`config.mk`:
```
export PLATFORM = ihp-sg13g2
export DESIGN_NAME = hazard_stall_ctrl
export DESIGN_NICKNAME = d
export VERILOG_FILES = /design/src/rtl/pipe_ctrl_pkg.sv /design/src/rtl/load_use_detect.sv /design/src/rtl/hazard_stall_ctrl.sv
export SDC_FILE = /design/constraint.sdc
export NUM_CORES = 1
export LEC_CHECK = 0
export ABC_AREA = 1
export BUFFER_PORTS_ARGS = -buffer_cell sg13g2_buf_2
export CAP_MARGIN = 20
export CORE_UTILIZATION = 42
export CTS_CLUSTER_DIAMETER = 150
export CTS_CLUSTER_SIZE = 7
export DETAILED_ROUTE_END_ITERATION = 16
export GPL_TIMING_DRIVEN = 0
export HOLD_SLACK_MARGIN = 0.08
export PLACE_DENSITY_LB_ADDON = 0.2
export SLEW_MARGIN = 5
export SYNTH_ARGS = -nofsm -noshare
export SYNTH_HDL_FRONTEND = slang
export SYNTH_SLANG_ARGS = --single-unit
```
`constraint.sdc`:
```
create_clock -name clk -period 1.3 [get_ports clk]
set_input_delay 0.065 -clock clk [delete_from_list [all_inputs] [get_ports clk]]
set_output_delay 0.065 -clock clk [all_outputs]
set_load 0.01 [all_outputs]
```
`src/rtl/pipe_ctrl_pkg.sv`:
```
// Shared types and widths for the pipeline hazard/stall controller.
package pipe_ctrl_pkg;

  localparam int CNT_W = 4;

  typedef enum logic [1:0] {
    RUN      = 2'd0,
    LU_STALL = 2'd1,
    FLUSH    = 2'd2
  } hz_state_t;

endpackage

```
`src/rtl/load_use_detect.sv`:
```
// Combinational load-use detector: a load in EX writes a register the ID instruction reads.
module load_use_detect (
  input  logic [3:0] id_rn,
  input  logic [3:0] id_rm,
  input  logic       id_uses_rn,
  input  logic       id_uses_rm,
  input  logic [3:0] ex_Rd,
  input  logic       ex_mem_read_en,
  input  logic       ex_reg_write_en,
  output logic       hazard
);

  logic rn_hit;
  logic rm_hit;

  always_comb begin
    rn_hit = id_uses_rn && (id_rn == ex_Rd);
    rm_hit = id_uses_rm && (id_rm == ex_Rd);
    hazard = ex_mem_read_en && ex_reg_write_en && (rn_hit || rm_hit);
  end

endmodule

```
`src/rtl/hazard_stall_ctrl.sv`:
```
// Stall/flush controller for the 5-stage pipeline: stage enables, IF/ID flush, ID/EX bubble.
// Define HAZARD_PERF_CNT_EN to build the load-use / flush / memory-stall event counters.
module hazard_stall_ctrl
  import pipe_ctrl_pkg::*;
#(
  parameter int unsigned LOAD_USE_STALL = 1,
  parameter int unsigned FLUSH_CYCLES   = 1,
  parameter int unsigned MEM_TIMEOUT    = 64
) (
  input  logic        clk,
  input  logic        reset_n,
  input  logic [3:0]  id_rn,
  input  logic [3:0]  id_rm,
  input  logic        id_uses_rn,
  input  logic        id_uses_rm,
  input  logic [3:0]  ex_Rd,
  input  logic        ex_mem_read_en,
  input  logic        ex_reg_write_en,
  input  logic        ex_branch_taken,
  input  logic        mem_busy,
  output logic        pc_en,
  output logic        if_id_en,
  output logic        id_ex_en,
  output logic        ex_mem_en,
  output logic        mem_wb_en,
  output logic        if_id_flush,
  output logic        id_ex_bubble,
  output logic        mem_timeout,
  output logic [31:0] perf_lu_stalls,
  output logic [31:0] perf_flushes,
  output logic [31:0] perf_mem_stalls
);

  localparam int WAIT_W = 16;
  localparam logic [WAIT_W-1:0] WAIT_MAX  = WAIT_W'(MEM_TIMEOUT);
  localparam logic [WAIT_W-1:0] WAIT_LAST = WAIT_W'(MEM_TIMEOUT - 1);
  localparam logic [CNT_W-1:0]  LU_INIT   = CNT_W'(LOAD_USE_STALL - 1);
  localparam logic [CNT_W-1:0]  FL_INIT   = CNT_W'(FLUSH_CYCLES - 1);

  hz_state_t         state_q, state_d;
  logic [CNT_W-1:0]  cnt_q, cnt_d;
  logic [WAIT_W-1:0] wait_q, wait_d;
  logic              timeout_q, timeout_d;
  logic              lu_hazard;
  logic              stall_lu;
  logic              squash;
  logic              run_en;

  load_use_detect u_load_use_detect (
    .id_rn           (id_rn),
    .id_rm           (id_rm),
    .id_uses_rn      (id_uses_rn),
    .id_uses_rm      (id_uses_rm),
    .ex_Rd           (ex_Rd),
    .ex_mem_read_en  (ex_mem_read_en),
    .ex_reg_write_en (ex_reg_write_en),
    .hazard          (lu_hazard)
  );

  always_ff @(posedge clk or negedge reset_n) begin
    if (!reset_n) begin
      state_q   <= RUN;
      cnt_q     <= '0;
      wait_q    <= '0;
      timeout_q <= 1'b0;
    end else begin
      state_q   <= state_d;
      cnt_q     <= cnt_d;
      wait_q    <= wait_d;
      timeout_q <= timeout_d;
    end
  end

  // Branch outranks load-use in RUN: the instruction in ID is wrong-path anyway.
  always_comb begin
    state_d  = state_q;
    cnt_d    = cnt_q;
    stall_lu = 1'b0;
    squash   = 1'b0;
    case (state_q)
      RUN: begin
        if (ex_branch_taken) begin
          squash = 1'b1;
          if (FLUSH_CYCLES > 1) begin
            state_d = FLUSH;
            cnt_d   = FL_INIT;
          end
        end else if (lu_hazard) begin
          stall_lu = 1'b1;
          if (LOAD_USE_STALL > 1) begin
            state_d = LU_STALL;
            cnt_d   = LU_INIT;
          end
        end
      end
      LU_STALL: begin
        stall_lu = 1'b1;
        if (cnt_q == CNT_W'(1)) begin
          state_d = RUN;
          cnt_d   = '0;
        end else begin
          cnt_d = cnt_q - CNT_W'(1);
        end
      end
      FLUSH: begin
        squash = 1'b1;
        if (cnt_q == CNT_W'(1)) begin
          state_d = RUN;
          cnt_d   = '0;
        end else begin
          cnt_d = cnt_q - CNT_W'(1);
        end
      end
      default: begin
        state_d = RUN;
        cnt_d   = '0;
      end
    endcase
    // A busy data memory freezes everything, including the countdown.
    if (mem_busy) begin
      state_d  = state_q;
      cnt_d    = cnt_q;
      stall_lu = 1'b0;
      squash   = 1'b0;
    end
  end

  always_comb begin
    wait_d    = '0;
    timeout_d = timeout_q;
    if (mem_busy) begin
      wait_d = (wait_q == WAIT_MAX) ? wait_q : wait_q + WAIT_W'(1);
      if (wait_q == WAIT_LAST) begin
        timeout_d = 1'b1;
      end
    end
  end

  always_comb begin
    run_en       = reset_n && !mem_busy;
    pc_en        = run_en && !stall_lu;
    if_id_en     = run_en && !stall_lu;
    id_ex_en     = run_en;
    ex_mem_en    = run_en;
    mem_wb_en    = run_en;
    if_id_flush  = reset_n && squash;
    id_ex_bubble = reset_n && (squash || stall_lu);
    mem_timeout  = timeout_q;
  end

`ifdef HAZARD_PERF_CNT_EN
  logic [31:0] perf_lu_q, perf_lu_d;
  logic [31:0] perf_fl_q, perf_fl_d;
  logic [31:0] perf_ms_q, perf_ms_d;

  always_comb begin
    perf_lu_d = perf_lu_q;
    perf_fl_d = perf_fl_q;
    perf_ms_d = perf_ms_q;
    if (stall_lu) begin
      perf_lu_d = perf_lu_q + 32'd1;
    end
    if (squash) begin
      perf_fl_d = perf_fl_q + 32'd1;
    end
    if (mem_busy) begin
      perf_ms_d = perf_ms_q + 32'd1;
    end
  end

  always_ff @(posedge clk or negedge reset_n) begin
    if (!reset_n) begin
      perf_lu_q <= '0;
      perf_fl_q <= '0;
      perf_ms_q <= '0;
    end else begin
      perf_lu_q <= perf_lu_d;
      perf_fl_q <= perf_fl_d;
      perf_ms_q <= perf_ms_d;
    end
  end

  assign perf_lu_stalls  = perf_lu_q;
  assign perf_flushes    = perf_fl_q;
  assign perf_mem_stalls = perf_ms_q;
`else
  assign perf_lu_stalls  = '0;
  assign perf_flushes    = '0;
  assign perf_mem_stalls = '0;
`endif

endmodule

```
## Word-level counts from Yosys, hierarchy flattened

Cells that the tools add are included.

| word-level totals | value |
|---|---|
| bits in registers | 23 |
| bits in latches | 0 |
| bits in writable memories | 0 |
| memory bits (read-only) | 0 |
| input port bits | 20 |
| output and inout port bits | 104 |
| memories | 0 |

| cells by class | value |
|---|---|
| add/subtract/negate cells | 2 |
| $mul | 0 |
| divide/modulo/power cells | 0 |
| magnitude comparators | 0 |
| equality and inequality tests | 9 |
| shift operators | 0 |
| muxes and demuxes | 13 |
| bitwise logic cells | 2 |
| reductions and logical operators | 17 |

Operator list:

| operator | number |
|---|---|
| $mux 16 | 2 |
| $add 16x1->16 const B | 1 |
| $eq 16x6->1 const B | 1 |
| $eq 16x7->1 const B | 1 |
| $eq 4x4->1 | 2 |
| $logic_and 1x1->1 | 8 |
| $pmux 4 s2 | 1 |
| $mux 1 | 5 |
| $eq 4x1->1 const B | 1 |
| $mux 4 | 1 |
| $pmux 1 s2 | 2 |
| $pmux 2 s2 | 1 |
| $reduce_and 2->1 | 2 |
| $sub 4x1->4 const B | 1 |
| $reduce_and 3->1 | 1 |
| $eq 2x1->1 const B | 1 |
| $eq 2x2->1 const B | 1 |
| $logic_not 1->1 | 2 |
| $logic_not 2->1 | 1 |
| $logic_or 1x1->1 | 2 |
| $mux 2 | 1 |
| $ne 2x1->1 const B | 1 |
| $ne 2x2->1 const B | 1 |
| $not 1->1 | 2 |
| $reduce_or 2->1 | 1 |

## Depth between registers and ports, before layout

Gate-level depths: netlist (run 1).

| depth | value |
|---|---|
| word-level depth | 10 |
| gate-level depth with buffers | 10 |

## Hierarchy

From an unflattened synthesis (run 1), not the netlist that was laid out.

| second synthesis, totals | value |
|---|---|
| cells, all modules | 226 |
| area, all modules | 2482.1 µm² |

Modules (own cells, without submodules):

| module | times used | cells an instance | area each (µm²) | sequential area each (µm²) |
|---|---|---|---|---|
| hazard_stall_ctrl | 1 | 195 | 2219.0 | 832.8 |
| load_use_detect | 1 | 31 | 263.1 | 0.0 |

## Worst setup path before layout (run 1)

Ideal clock, no wire load.

| path | value |
|---|---|
| path kind | flip-flop to flip-flop |
| from | register wait_q[0] |
| to | register wait_q[12] |
| arrival | 994 ps |
| required time | 1182 ps |
| setup slack | 188 ps |
| cell stages (with the launch flop) | 11 |
| path through | dfrbpq_1 > nand3_1 > nor3_2 > nand2_2 > nor2_2 > nand2_2 > nor3_2 > nand2_2 > nor2_2 > nor2_1 > nor2b_2 |

| between the ends | value |
|---|---|
| cells in the longest elaborated chain, start to end | 3 |
| elaborated cells between the ends (all ways) | 5 |
| classes of those cells | add/sub (1); eq/ne (2); mux (2) |

Ends and longest elaborated chain:

| what | line | RTL |
|---|---|---|
| start: declaration | hazard_stall_ctrl.sv:42 | `logic [WAIT_W-1:0] wait_q, wait_d;` |
| start signal: assignment | hazard_stall_ctrl.sv:69 | `wait_q <= wait_d;` |
| $add 16x1->16 | hazard_stall_ctrl.sv:132 | `wait_d = (wait_q == WAIT_MAX) ? wait_q : wait_q + WAIT_W'(1);` |
| $mux 16 | hazard_stall_ctrl.sv:132 |  |
| $mux 16 | hazard_stall_ctrl.sv:131 | `if (mem_busy) begin` |

Parallel ways exist; a longest one is shown, timed or not. The select of a mux whose other input is x is not followed.
A chain may end at the register's enable or synchronous reset.

## Worst setup path in the final report (run 1)

| path | value |
|---|---|
| from | register wait_q[2] |
| to | register wait_q[12] |

Same word-level chain as after synthesis.

==> results list, run 1 <==
- Compared with the post-synthesis result, the final layout area differs by 48.30%.
- Clock tree synthesis found a total of 17 sinks.
- Required time at the worst-slack endpoint: 1.37 ns
* Kind of capture point of the worst setup path: flop
- The cell area that synthesis handed to floorplanning was 2449 um2.
- Floorplan Core Area: 5447 um2
- The routed design could run at a clock period as short as 1.259 ns.
- Most used flip-flop cell after synthesis: sg13g2_dfrbpq_1
- Total wire length: 6.267 mm
* Part of the total power dissipated in the clock network: 22.6%
- Via count of the first global-routing pass: 1374
- Most area-hungry cell type in the Yosys netlist: sg13g2_dfrbpq_1
- DRC errors left: 0
- In this run the tightest slew margin relative to its limit is 90.24%.
* Share of final-layout standard cells stronger than drive strength 1: 12.53%
- Number of vias per cell after detailed routing: 3.619
- The tool flagged a number of max-cap violations equal to 0.
- Initial Util: 44.97%
- Path class of the lowest-slack min-delay path: primary input to asynchronous set/reset pin
- Derived from the worst setup path, the maximum achievable clock frequency is 794.0 MHz.
* Final Hold Viols: 0
- Sequential fraction of the synthesis area: 34.00%
- Finished Core Util: 66.69%
* Tap cell instance count: 0
- The pre-antenna-repair detailed-routing pass consisted of 4 iterations.
- Vert. Die Dim: 111.4 um
* Row count: 19
* Inserted Clock Buffers: 5
* DP HPWL: 5.322 mm
* Area share of the largest cell type after synthesis: 34.00%
- Longest Clk Path Bufs: 2
- Number of antenna repair diodes: 0
- First-pass GRT wire length: 9.223 mm
- Maximum number of pins on one net before global-route repair: 9
* Routed length per placed instance: 17.08 um
* Final cycle utilization of the critical path: 96.88%
- For the worst setup path, the data arrival time is 1.33 ns.
- For this design the ratio of total power to cell area is 332.0 nW/um2.
* Cells after DPL: 345
- Detailed-route via count: 1328
* RSZ-0062 raised after global routing: yes
* Total internal power: 0.9497 mW
- Setup violations remaining at the end of the flow were counted as 0.
- The number of antenna violations at the first check in global routing was 0.
* Area of the die: 12400 um2
* FF+latch count, synth: 17
- The clock tree synthesis step divided the H-tree into 2 levels.
- Global routing used 6.880% of the available tracks.
- Root Driver: sg13g2_buf_4
- CP Class: flop to flop
* Worst vdd ir: 2.282 mV
- The netlist uses 23 different library cells.
- The tightest hold path in the finished design has a slack of 0.2165 ns.
- P_sw: 0.2562 mW
- Power comes to 1.206 mW.
- After clock tree synthesis, the clock-pin slew on the worst setup and hold paths is 0.04 ns.
* Leakage dissipation: 124.6 nW
* Final #Nets: 386
- The flow ran to the end, and the final reports show no timing, DRC or antenna violations.
- Buffers on Ports: 27
- Pins over their fanout limit: 0
* Most frequent cells after synthesis: 100 x sg13g2_buf_1, 18 x sg13g2_inv_1, 17 x sg13g2_dfrbpq_1, 17 x sg13g2_nor2_1, 16 x sg13g2_nor3_1
* Number of top-level pins: 124
- Synthesis produced a netlist whose cell count is 219.
- At the end of routability-driven placement, the weighted congestion stood at 0.5880.
- Number of DRC markers in iteration 0: 51
* Comb pwr share: 17.8%
* Sequential Power Share: 59.5%
- In this run the remaining antenna-violating nets after routing total 0.
* Highest fanout seen on the critical path: 4
- Startpoint type of the worst setup path: flop
- Most used standard cell by instance count after synthesis: sg13g2_buf_1
- Transition time of the tightest slew-check pin: 0.2446 ns
- Fraction of power spent switching nets: 21.24%
* Count of final max-slew check failures: 0
- Final Instance Count excl. Fillers: 367
* Worst-skew pair later-pin latency: 0.19 ns
- TritonCTS built the clock tree.
* Die X: 111.4 um
- Skew final: 0.006333 ns
- For this run, the number of Yosys warnings is 1.
- Biggest area contributors in the synthesized netlist: sg13g2_dfrbpq_1 34%, sg13g2_buf_1 30%, sg13g2_nor3_1 5.9%
- Total gr overflow: 0
* Per-instance average area after synthesis: 11.18 um2
==> flip-flops by register name, indices dropped and copies added, names as in the netlist <==
register / count
mem_timeout: 1
wait_q: 16
==> cell type report <==
type,instances,area [um2]
fillers,312,1814
flip-flops and latches,17,838.3
multi-input cells,83,800.2
plain buffers,100,725.8
tie cells,96,696.7
repair buffers,45,384.7
inverters,18,97.98
clock buffers,5,72.58
clock inverters,3,16.33
==> routing by layer <==
metal   up-vias  global-route usage, %  routed length (um)
Metal5        -                      0                   0
Metal4        0                      0                  47
Metal3       10                  10.26                2539
Metal2      513                  18.28                3680
Metal1      805                      -                   -
==> critical path: stages (launching register included) <==
cell,delay (ns)
sg13g2_dfrbpq_2,0.20
sg13g2_nand3_1,0.14
sg13g2_nor3_2,0.17
sg13g2_nand2_2,0.10
sg13g2_nor2_2,0.09
sg13g2_nand2_2,0.09
sg13g2_nor3_2,0.14
sg13g2_nand2_2,0.07
sg13g2_nor2_2,0.07
sg13g2_nor2_2,0.04
sg13g2_nor2b_2,0.04
==> power by group through the flow <==
stage	clock network (mW)	registers (mW)	logic, mW
2_1_floorplan	0	0.724	0.141
3_3_place_gp	0	0.724	0.183
3_5_place_dp	0	0.725	0.188
4_1_cts	0.280	0.716	0.190
5_1_grt	0.308	0.718	0.244
6_report	0.273	0.718	0.215
==> kinds of logic after synthesis <==
kind of cell / synth area share, %
buf+inv: 33.63
simple gates: 26.89
flops: 34.00
compound gates: 2.813
xor+xnor: 2.370
other cells: 0.2963
==> placed cells by master, fill, tap and decap left out <==
master                count
sg13g2_a21oi_1            2
sg13g2_nand3_1            4
sg13g2_dfrbpq_1          14
sg13g2_nand4_1            5
sg13g2_nor2_1            16
sg13g2_dlygate4sd3_1      1
sg13g2_and2_1             1
sg13g2_nor4_2             1
sg13g2_a21o_1             1
sg13g2_nor2b_2            1
sg13g2_o21ai_1            3
sg13g2_nand2_2            3
sg13g2_buf_2             27
sg13g2_or2_1              1
sg13g2_xnor2_1            4
sg13g2_dfrbpq_2           3
sg13g2_nor2b_1            4
sg13g2_tielo             96
sg13g2_nand2_1            7
sg13g2_nor2_2             3
sg13g2_nor4_1             2
sg13g2_nand2b_1           5
sg13g2_a22oi_1            1
sg13g2_buf_1            117
sg13g2_nor3_1            16
sg13g2_inv_1             21
sg13g2_nor3_2             3
sg13g2_buf_4              5
==> per-stage QoR <==
stage	instance area (um2)	setup TNS (ns)	worst slack (ns)
final	3632	0	0.04059
after global routing	3632	-0.05570	-0.02962
after CTS	3518	0	0.01627
after detailed placement	3413	0	0.03801
after global placement	3384	0	0.03731
after floorplan	3139	0	0.1880
==> path summary, 6_finish.rpt <==
kind                                  start     endpoint  slack, ns  cells after the start
min in group clk                mem_timeout  mem_timeout       0.31                      1
worst min register to register  mem_timeout  mem_timeout       0.31                      1
worst min-delay path                reset_n    wait_q[1]       0.22                      2
worst max register to register    wait_q[2]   wait_q[12]       0.04                     10
max in group asynchronous           reset_n    wait_q[8]       0.77                      3
worst max-delay path              wait_q[2]   wait_q[12]       0.04                     10
==> repair_timing <==
item | CTS | global route
hold buffers | 1 | 0
setup buffers | 0 | 13
endpoints found under the hold margin | 3 | 0
resized for setup | 0 | 5
endpoints found under the setup margin | 0 | 8
(Power assumes the default switching activity.)
==> inputs of run 2 (changes only) <==
ABC_AREA = not set   (was 1)
BUFFER_PORTS_ARGS = not set   (was -buffer_cell sg13g2_buf_2)
CORE_UTILIZATION = 50   (was 42)
DONT_BUFFER_PORTS = 1   (was not set)
==> run 2 against run 1 <==
  * Final area down 8.4%
  * Area after synthesis up 1.9%
  * Cell count down 14%
  * Largest cell class is now multi-input combinational cells
  * Worst hold slack got worse by 0.12 ns
==> results list, run 2 <==
- For this design, the slowest cell found on the critical path is sg13g2_dfrbpq_1.
- The layout cell share with drive strength beyond 1 is 2.532% (-10 points).
* Leakage dissipation: 101.1 nW (-19%)
- The remaining global-route overflow came to 0 (unchanged).
- The number of rows in the core area came to 18 (-1).
* Top achievable clock speed: 974.0 MHz (+23%)
- Number of top-level pins: 124 (unchanged)
- Initial antenna violation count: 0 (unchanged)
- Most used standard cell by instance count after synthesis: sg13g2_buf_1
- Maximum number of pins on one net before global-route repair: 18 (+9)
- Highest fanout seen on the critical path: 7 (+3)
- Max_cap viols: 0 (unchanged)
* Number of resized instances in the post-cts repair step: 0 (unchanged)
- Clock-pin transition on the worst setup and hold timing paths: 0.04 ns (about the same)
- Skew final: 0.002831 ns (-0.003502 ns)
- The flip-flop count of the largest register after layout came to 16 (unchanged).
* Vert. Die Dim: 105.6 um (-5.1%)
- The cell total after placement was 304 (-12%).
- Detailed-route via count: 1172 (-12%)
- The starting density of the core was 52.32% (+7.4 points).
- Via count of the first global-routing pass: 1196 (-13%)
- The width of the chip is 105.6 um (-5.1%).
- Kind of capture point of the worst setup path: flop
- The total negative setup slack came to 0 ns (unchanged).
- Number of DRC markers in iteration 0: 67 (+31%)
- The post-DP HPWL came to 4.769 mm (-10%).
- Most frequent cells after synthesis: 100 x sg13g2_buf_1, 17 x sg13g2_dfrbpq_1, 17 x sg13g2_nor2_1
* Worst path cell trace: nand4_1, buf_4, nor4_2, nand2_1, mux2_1
- The max-fanout violation count is 0 (unchanged).
- H-tree depth reported by CTS: 2 (unchanged)
- Area share of the largest cell type after synthesis: 33.38% (-0.62 points)
* Hold WS: 0.09151 ns (-0.1249 ns)
- In the layout the commonest cells are 103 x sg13g2_buf_1, 96 x sg13g2_tielo, 17 x sg13g2_nor2_1, 17 x sg13g2_dfrbpq_1.
- TritonCTS built the clock tree.
- The number of distinct library cell variants in the gate-level netlist after synthesis is 23 (unchanged).
- Register area: 832.8 um2 (-0.65%)
- Cell Area, Synth: 2495 um2 (+1.9%)
- Post-route antenna net violation count: 0 (unchanged)
* FF+latch count, synth: 17 (unchanged)
- The largest total area in the synthesized netlist belongs to sg13g2_dfrbpq_1.
- The total track usage is 6.738% (-0.14 points).
* Min cycle time layout: 1.027 ns (-0.2327 ns)
- The via density per instance came to 3.709 (+2.5%).
- The setup slack after placement came to 0.2779 ns (+0.2399 ns).
- The count of filler cells inserted in the layout came to 253 (-19%).
- Power per cell area: 352.6 nW/um2 (+6.2%)
- The core area was 4768 um2 (-12%).
- Startpoint type of the worst setup path: flop
* Gpl congestion: 0.5505 (-6.4%)
* Stage delay of the slowest cell on the critical path: 0.25 ns (+0.05 ns)
- More flip-flops sit in one register than any other, and that register is wait_q.
* Worst path arrival time: 1.09 ns (-0.24 ns)
* Longest Clk Path Bufs: 2 (unchanged)
* Worst vdd ir: 3.018 mV (+32%)
- In the post-synthesis netlist, the biggest area contributors are sg13g2_dfrbpq_1 33%, sg13g2_buf_1 29%, sg13g2_xnor2_1 6.4%.
* Most common cell after layout, fill and taps aside: sg13g2_buf_1
* Most used flip-flop cell after synthesis: sg13g2_dfrbpq_1
* Worst-skew pair later-pin latency: 0.18 ns (about the same)
* First-pass GRT wire length: 8.078 mm (-12%)
- Yosys warning count: 1 (unchanged)
- In this run the worst hold path is classified as primary input to flop.
- Multi-input gate area in the final layout: 867.3 um2 (+8.4%)
* Tap cell instance count: 0 (unchanged)
* Clock Sinks: 17 (unchanged)
- The number of nets at the end of the flow was 335 (-13%).
* Number of detailed-route iterations in the first pass: 4 (unchanged)
- The post-detailed-route wirelength per cell came to 17.78 um (+4.1%).
- The number of antenna cells inserted was 0 (unchanged).
- The final worst setup slack was 0.2733 ns (+0.2327 ns).
- The data required time at the worst endpoint was 1.37 ns (about the same).
* CP Class: flop to flop
* RSZ-0062 raised after global routing: no
- The max-slew violation count is 0 (unchanged).
- Area added between synthesis and finish: 33.38%
- The total count of hold-check failures in the final report was 0 (unchanged).
- Finished Core Util: 69.79% (+3.1 points)
* Number of hold buffers added after CTS: 2 (+1)
- Root Driver: sg13g2_buf_4
- Total wire length: 5.620 mm (-10%)
* Per-instance average area after synthesis: 11.99 um2 (+7.2%)
- Post-CTS Setup Bufs: 0 (unchanged)
- The number of I/O port buffers was 0 (-100%).
- Area of the die: 11160 um2 (-10%)
- Sequential fraction of the synthesis area: 33.38% (-0.62 points)
- The post-detailed-route DRC marker count came to 0 (unchanged).
* Cell count after synthesis: 208 (-5.0%)
- Transition time of the tightest slew-check pin: 0.2363 ns (-0.008277 ns)
- The relative slew slack is 90.57% (+0.33 points).
- Final cycle utilization of the critical path: 78.98% (-18 points)
- The flow ran to the end, and the final reports show no timing, DRC or antenna violations.
- The number of clock buffers inserted by TritonCTS came to 5 (unchanged).
- Total setup violations reported at the end of the flow: 0 (unchanged)
- The count of placed standard cells in the final layout, fillers left out was 316 (-14%).
-- run 2: changes by cell type after synthesis, sizes merged, moves of 2 or more --
cell / delta
and2: +2
buf: +2
inv: -11
nand2: -3
nand2b: -4
nor2: -2
nor2b: -4
nor3: -12
nor4: +5
o21ai: -3
xnor2: +7
xor2: +11
-- run 2: cell type report --
type / count / area share [%]
Sequential cell: 17 / 25.03
Inverter: 7 / 1.145
Multi-Input combinational cell: 81 / 26.06
Buffer: 102 / 22.52
Timing Repair Buffer: 5 / 1.636
Clock inverter: 3 / 0.4907
Clock buffer: 5 / 2.181
Tie cell: 96 / 20.94
-- run 2: power by group --
part | internal, mW | switching, mW
clock | 0.148 | 0.119
combinational | 0.0677 | 0.115
sequential | 0.715 | 0.00751
-- run 2: final timing paths --
check / slack (ns) / from / endpoint / cells after the start
worst max-delay path: 0.27 / wait_q[0] / wait_q[15] / 5
worst min-delay path: 0.09 / mem_busy / wait_q[15] / 2
worst max register to register: 0.27 / wait_q[0] / wait_q[15] / 5
worst min register to register: 0.34 / wait_q[13] / wait_q[13] / 2
max in group asynchronous: 0.34 / reset_n / wait_q[7] / 3
min in group asynchronous: 0.39 / reset_n / wait_q[8] / 1
-- run 2: cell families after synthesis --
kind of cell	count (synthesis)	synth area share, %
buf+inv	109	31.56
simple gates	56	20.51
xor+xnor	22	12.80
flops	17	33.38
compound gates	2	0.7273
mux	1	0.7273
other cells	1	0.2909
-- run 2: metrics by stage --
stage / total power [mW] / area [um2]
after floorplan: 0.8731 / 3184
after global placement: 0.8802 / 3184
after detailed placement: 0.8819 / 3192
after CTS: 1.161 / 3313
after global routing: 1.234 / 3328
final: 1.173 / 3328
-- run 2: routing by layer --
layer | global-route usage [%] | wire length (um) | vias to the layer above
Metal1 | - | - | 697
Metal2 | 17.13 | 2864 | 469
Metal3 | 10.63 | 2728 | 6
Metal4 | 0 | 27 | 0
Metal5 | 0 | 0 | -
-- run 2: worst max-delay path, delay by kind of cell, from the launching register on --
kind / cells / cell delay, ns
buf+inv: 1 / 0.12
simple gates: 3 / 0.40
flops: 1 / 0.25
mux: 1 / 0.13
==> inputs of run 3 (changes only) <==
clock period = 0.86 ns   (was 1.3 ns; I/O delays follow)
==> run 3 against run 2 <==
  * Clock power grew 54%
  * Core utilization up 5.3 points
  * Sequential power grew 51%
  * Power is 53% higher
  * Sequential share of layout area down 1.1 points
  * The flow now finishes with violations (negative setup slack)
==> results list, run 3 (synthesis gave the netlist of run 2 again) <==
- Leaving out fill and tap cells, the most frequent cell in the layout is sg13g2_buf_1.
- Leaving out fill and tap cells, the most frequent cells in the layout are 115 x sg13g2_buf_1, 96 x sg13g2_tielo, 16 x sg13g2_nor2_1.
* Initial antenna violation count: 0 (unchanged)
- The highest achievable clock rate came to 1019 MHz (+4.7%).
- Worst r2r dst: wait_q[15]
- The power spent charging and discharging nets was 0.3780 mW (+56%).
* Detailed-route via count: 1249 (+6.6%)
- Number of top-level pins: 124 (unchanged)
* Startpoint type of the worst setup path: flop
- The number of nets at the end of the flow came to 354 (+5.7%).
* CTS tree: built
- The final RePlAce weighted congestion came to 0.5457 (-0.87%).
* Power per cell area: 502.4 nW/um2 (+42%)
- The remaining global-route overflow came to 0 (unchanged).
- Most flop-heavy register: wait_q
* Total wire length: 6.151 mm (+9.4%)
- The core area came to 4768 um2 (unchanged).
- Hold Crit Endpoint: wait_q[15]
- The width of the chip came to 105.6 um (unchanged).
- The max-capacitance violation count is 0 (unchanged).
* Metal3 WL post-DR: 2.783 mm (+2.0%)
- Part of the total power dissipated in the clock network: 22.9% (about the same)
- The setup slack of the most critical reg-to-reg path came to -0.12 ns (-0.39 ns).
- The starting density of the core came to 52.32% (unchanged).
- The flow ran to the end, but the final reports show violations.
- Uppermost signal routing layer after detailed routing: Metal4
- Required time at the worst-slack endpoint: 0.93 ns (-0.44 ns)
* Vert. Die Dim: 105.6 um (unchanged)
* Total Metal4 wirelength after detailed routing: 107 um (+300%)
- The number of antenna cells inserted was 0 (unchanged).
* Worst path cell trace: nand4_1, buf_4, nor4_2, nand2_1, mux2_1
* Inserted Clock Buffers: 5 (unchanged)
* Fraction of power spent switching nets: 21.03% (+0.38 points)
* Max FFs per register: 16 (unchanged)
- Failing checks: negative setup slack
- The max-slew violation count is 0 (unchanged).
* Pins over their fanout limit: 0 (unchanged)
- CP Class: flop to flop
* Number of detailed-route iterations in the first pass: 4 (unchanged)
* Final cycle utilization of the critical path: 114.1% (+35 points)
* Root Driver: sg13g2_buf_4
* Critical R2R Launch: wait_q[1]
- Smallest setup slack after layout: -0.1210 ns (-0.3943 ns)
* Longest Clk Path Bufs: 2 (unchanged)
- Startpoint of the most critical hold path: mem_busy
- The post-route standard cell area excluding fillers came to 3578 um2 (+7.5%).
- The static leakage power came to 87.15 nW (-14%).
- Routed length per placed instance: 18.36 um (+3.2%)
* Hold WS: 0.05182 ns (-0.03969 ns)
- Skew final: 0.001821 ns (-0.001010 ns)
* Total power consumption of the routed design: 1.798 mW (+53%)
- The time the worst path needs with I/O delays and setup came to 0.9810 ns (-0.04568 ns).
- Total internal power: 1.419 mW (+52%)
- The clock insertion delay at the later pin of the skew report came to 0.18 ns (about the same).
- Sequential Power Share: 60.9% (-0.7 points)
* Number of DRC markers in iteration 0: 32 (-52%)
- Transition time of the tightest slew-check pin: 0.1703 ns (-0.06600 ns)
* Share of final-layout standard cells stronger than drive strength 1: 10.45% (+7.9 points)
* Relative slew slack: 93.21% (+2.6 points)
- Dpl cell area: 3195 um2 (+0.11%)
- Kind of capture point of the worst setup path: flop
- The worst stage delay on the critical path is 0.21 ns (-0.04 ns).
- The final antenna-violating net count was 0 (unchanged).
- The path depth of the worst reg2reg path is 5 (unchanged).
- Total global routing track utilization: 7.043% (+0.30 points)
- Clock-pin transition on the worst setup and hold timing paths: 0.04 ns (about the same)
* Clock Sinks: 17 (unchanged)
- Path class of the lowest-slack min-delay path: primary input to flop
- Sum of routed wire segments on Metal2: 3.260 mm (+14%)
* Slowest cell on crit path: sg13g2_dfrbpq_2
* RSZ-0062 raised after global routing: yes
* Maximum number of pins on one net before global-route repair: 18 (unchanged)
- The total number of H-tree levels came to 2 (unchanged).
- The well-tap cell count came to 0 (unchanged).
- The setup-violating endpoint count in the final report was 11 (+11).
- Area of the die: 11160 um2 (unchanged)
- The number of I/O port buffers came to 0 (unchanged).
- Number of vias per cell after detailed routing: 3.728 (+0.53%)
- Number of hold buffers added after CTS: 3 (+1)
- The setup slack after placement was -0.1205 ns (-0.3984 ns).
* Worst vdd ir: 5.777 mV (+91%)
* Highest fanout seen on the critical path: 5 (-2)
- Compared with the post-synthesis result, the final layout area differs by 43.42%.
* DP HPWL: 4.820 mm (+1.1%)
- The combinational share of power came to 16.2% (+0.6 points).
- Row count: 18 (unchanged)
- The data arrival time at the worst-slack endpoint came to 1.05 ns (-0.04 ns).
- Number of cells traversed by the worst hold path: 2 (unchanged)
* Final Hold Viols: 0 (unchanged)
* Via count of the first global-routing pass: 1211 (+1.3%)
- The global-route wire length before repair was 8.503 mm (+5.3%).
- DRC errors left: 0 (unchanged)
run 3: cell count changes in the layout (fill, tap and decap cells not counted), sizes merged:
cell         change
buf             +18
dlygate4sd3      +1
run 3: worst max path at each step:
stage              start    endpoint
6_report       wait_q[1]  wait_q[15]
5_1_grt        wait_q[1]  wait_q[15]
4_1_cts        wait_q[0]  wait_q[15]
3_5_place_dp   wait_q[7]  wait_q[15]
3_3_place_gp   wait_q[0]  wait_q[13]
2_1_floorplan  wait_q[7]  wait_q[15]
run 3: stage by stage:
| step | utilization [%] | setup TNS [ns] | cells |
|---|---|---|---|
| floorplan | - | -0.1010 | 303 |
| detailed placement | 67.01 | -0.6572 | 304 |
| CTS | 70.97 | -0.4056 | 320 |
| global route | 75.04 | -1.429 | 335 |
| global placement | 66.86 | -0.7397 | 303 |
| finish | 75.04 | -0.6791 | 335 |
run 3: metal layers:
metal   track usage (%)  vias to the layer above
Metal5                0                        -
Metal4                0                        0
Metal3            10.99                       25
Metal2            18.06                      487
Metal1                -                      737
run 3: power groups by stage:
stage	sequential, mW	combinational, mW	clock, mW
6_report	1.09	0.291	0.412
3_3_place_gp	1.10	0.227	0
2_1_floorplan	1.10	0.218	0
5_1_grt	1.09	0.331	0.457
3_5_place_dp	1.10	0.228	0
4_1_cts	1.09	0.254	0.425
run 3: worst max-delay path, delay by kind of cell (launching register included):
family	cells	cell delay, ns
and+or+nand+nor	3	0.40
DFF	1	0.21
muxes	1	0.14
buffers and inverters	1	0.12
run 3: final cells by class:
class                   count  area, um2
flip-flops and latches     17      854.6
fillers                   241       1190
plain buffers             102      749.3
multi-input cells          81      938.0
inverters                   7      38.10
tie cells                  96      696.7
clock inverters             3      16.33
clock buffers               5      72.58
repair buffers             24      212.3
run 3: repair_timing:
item | in CTS | in global routing
hold endpoints to repair | 23 | 1
resized for setup | 8 | 16
setup endpoints to repair | 12 | 21
setup buffers | 5 | 13
pin swaps | 6 | 14
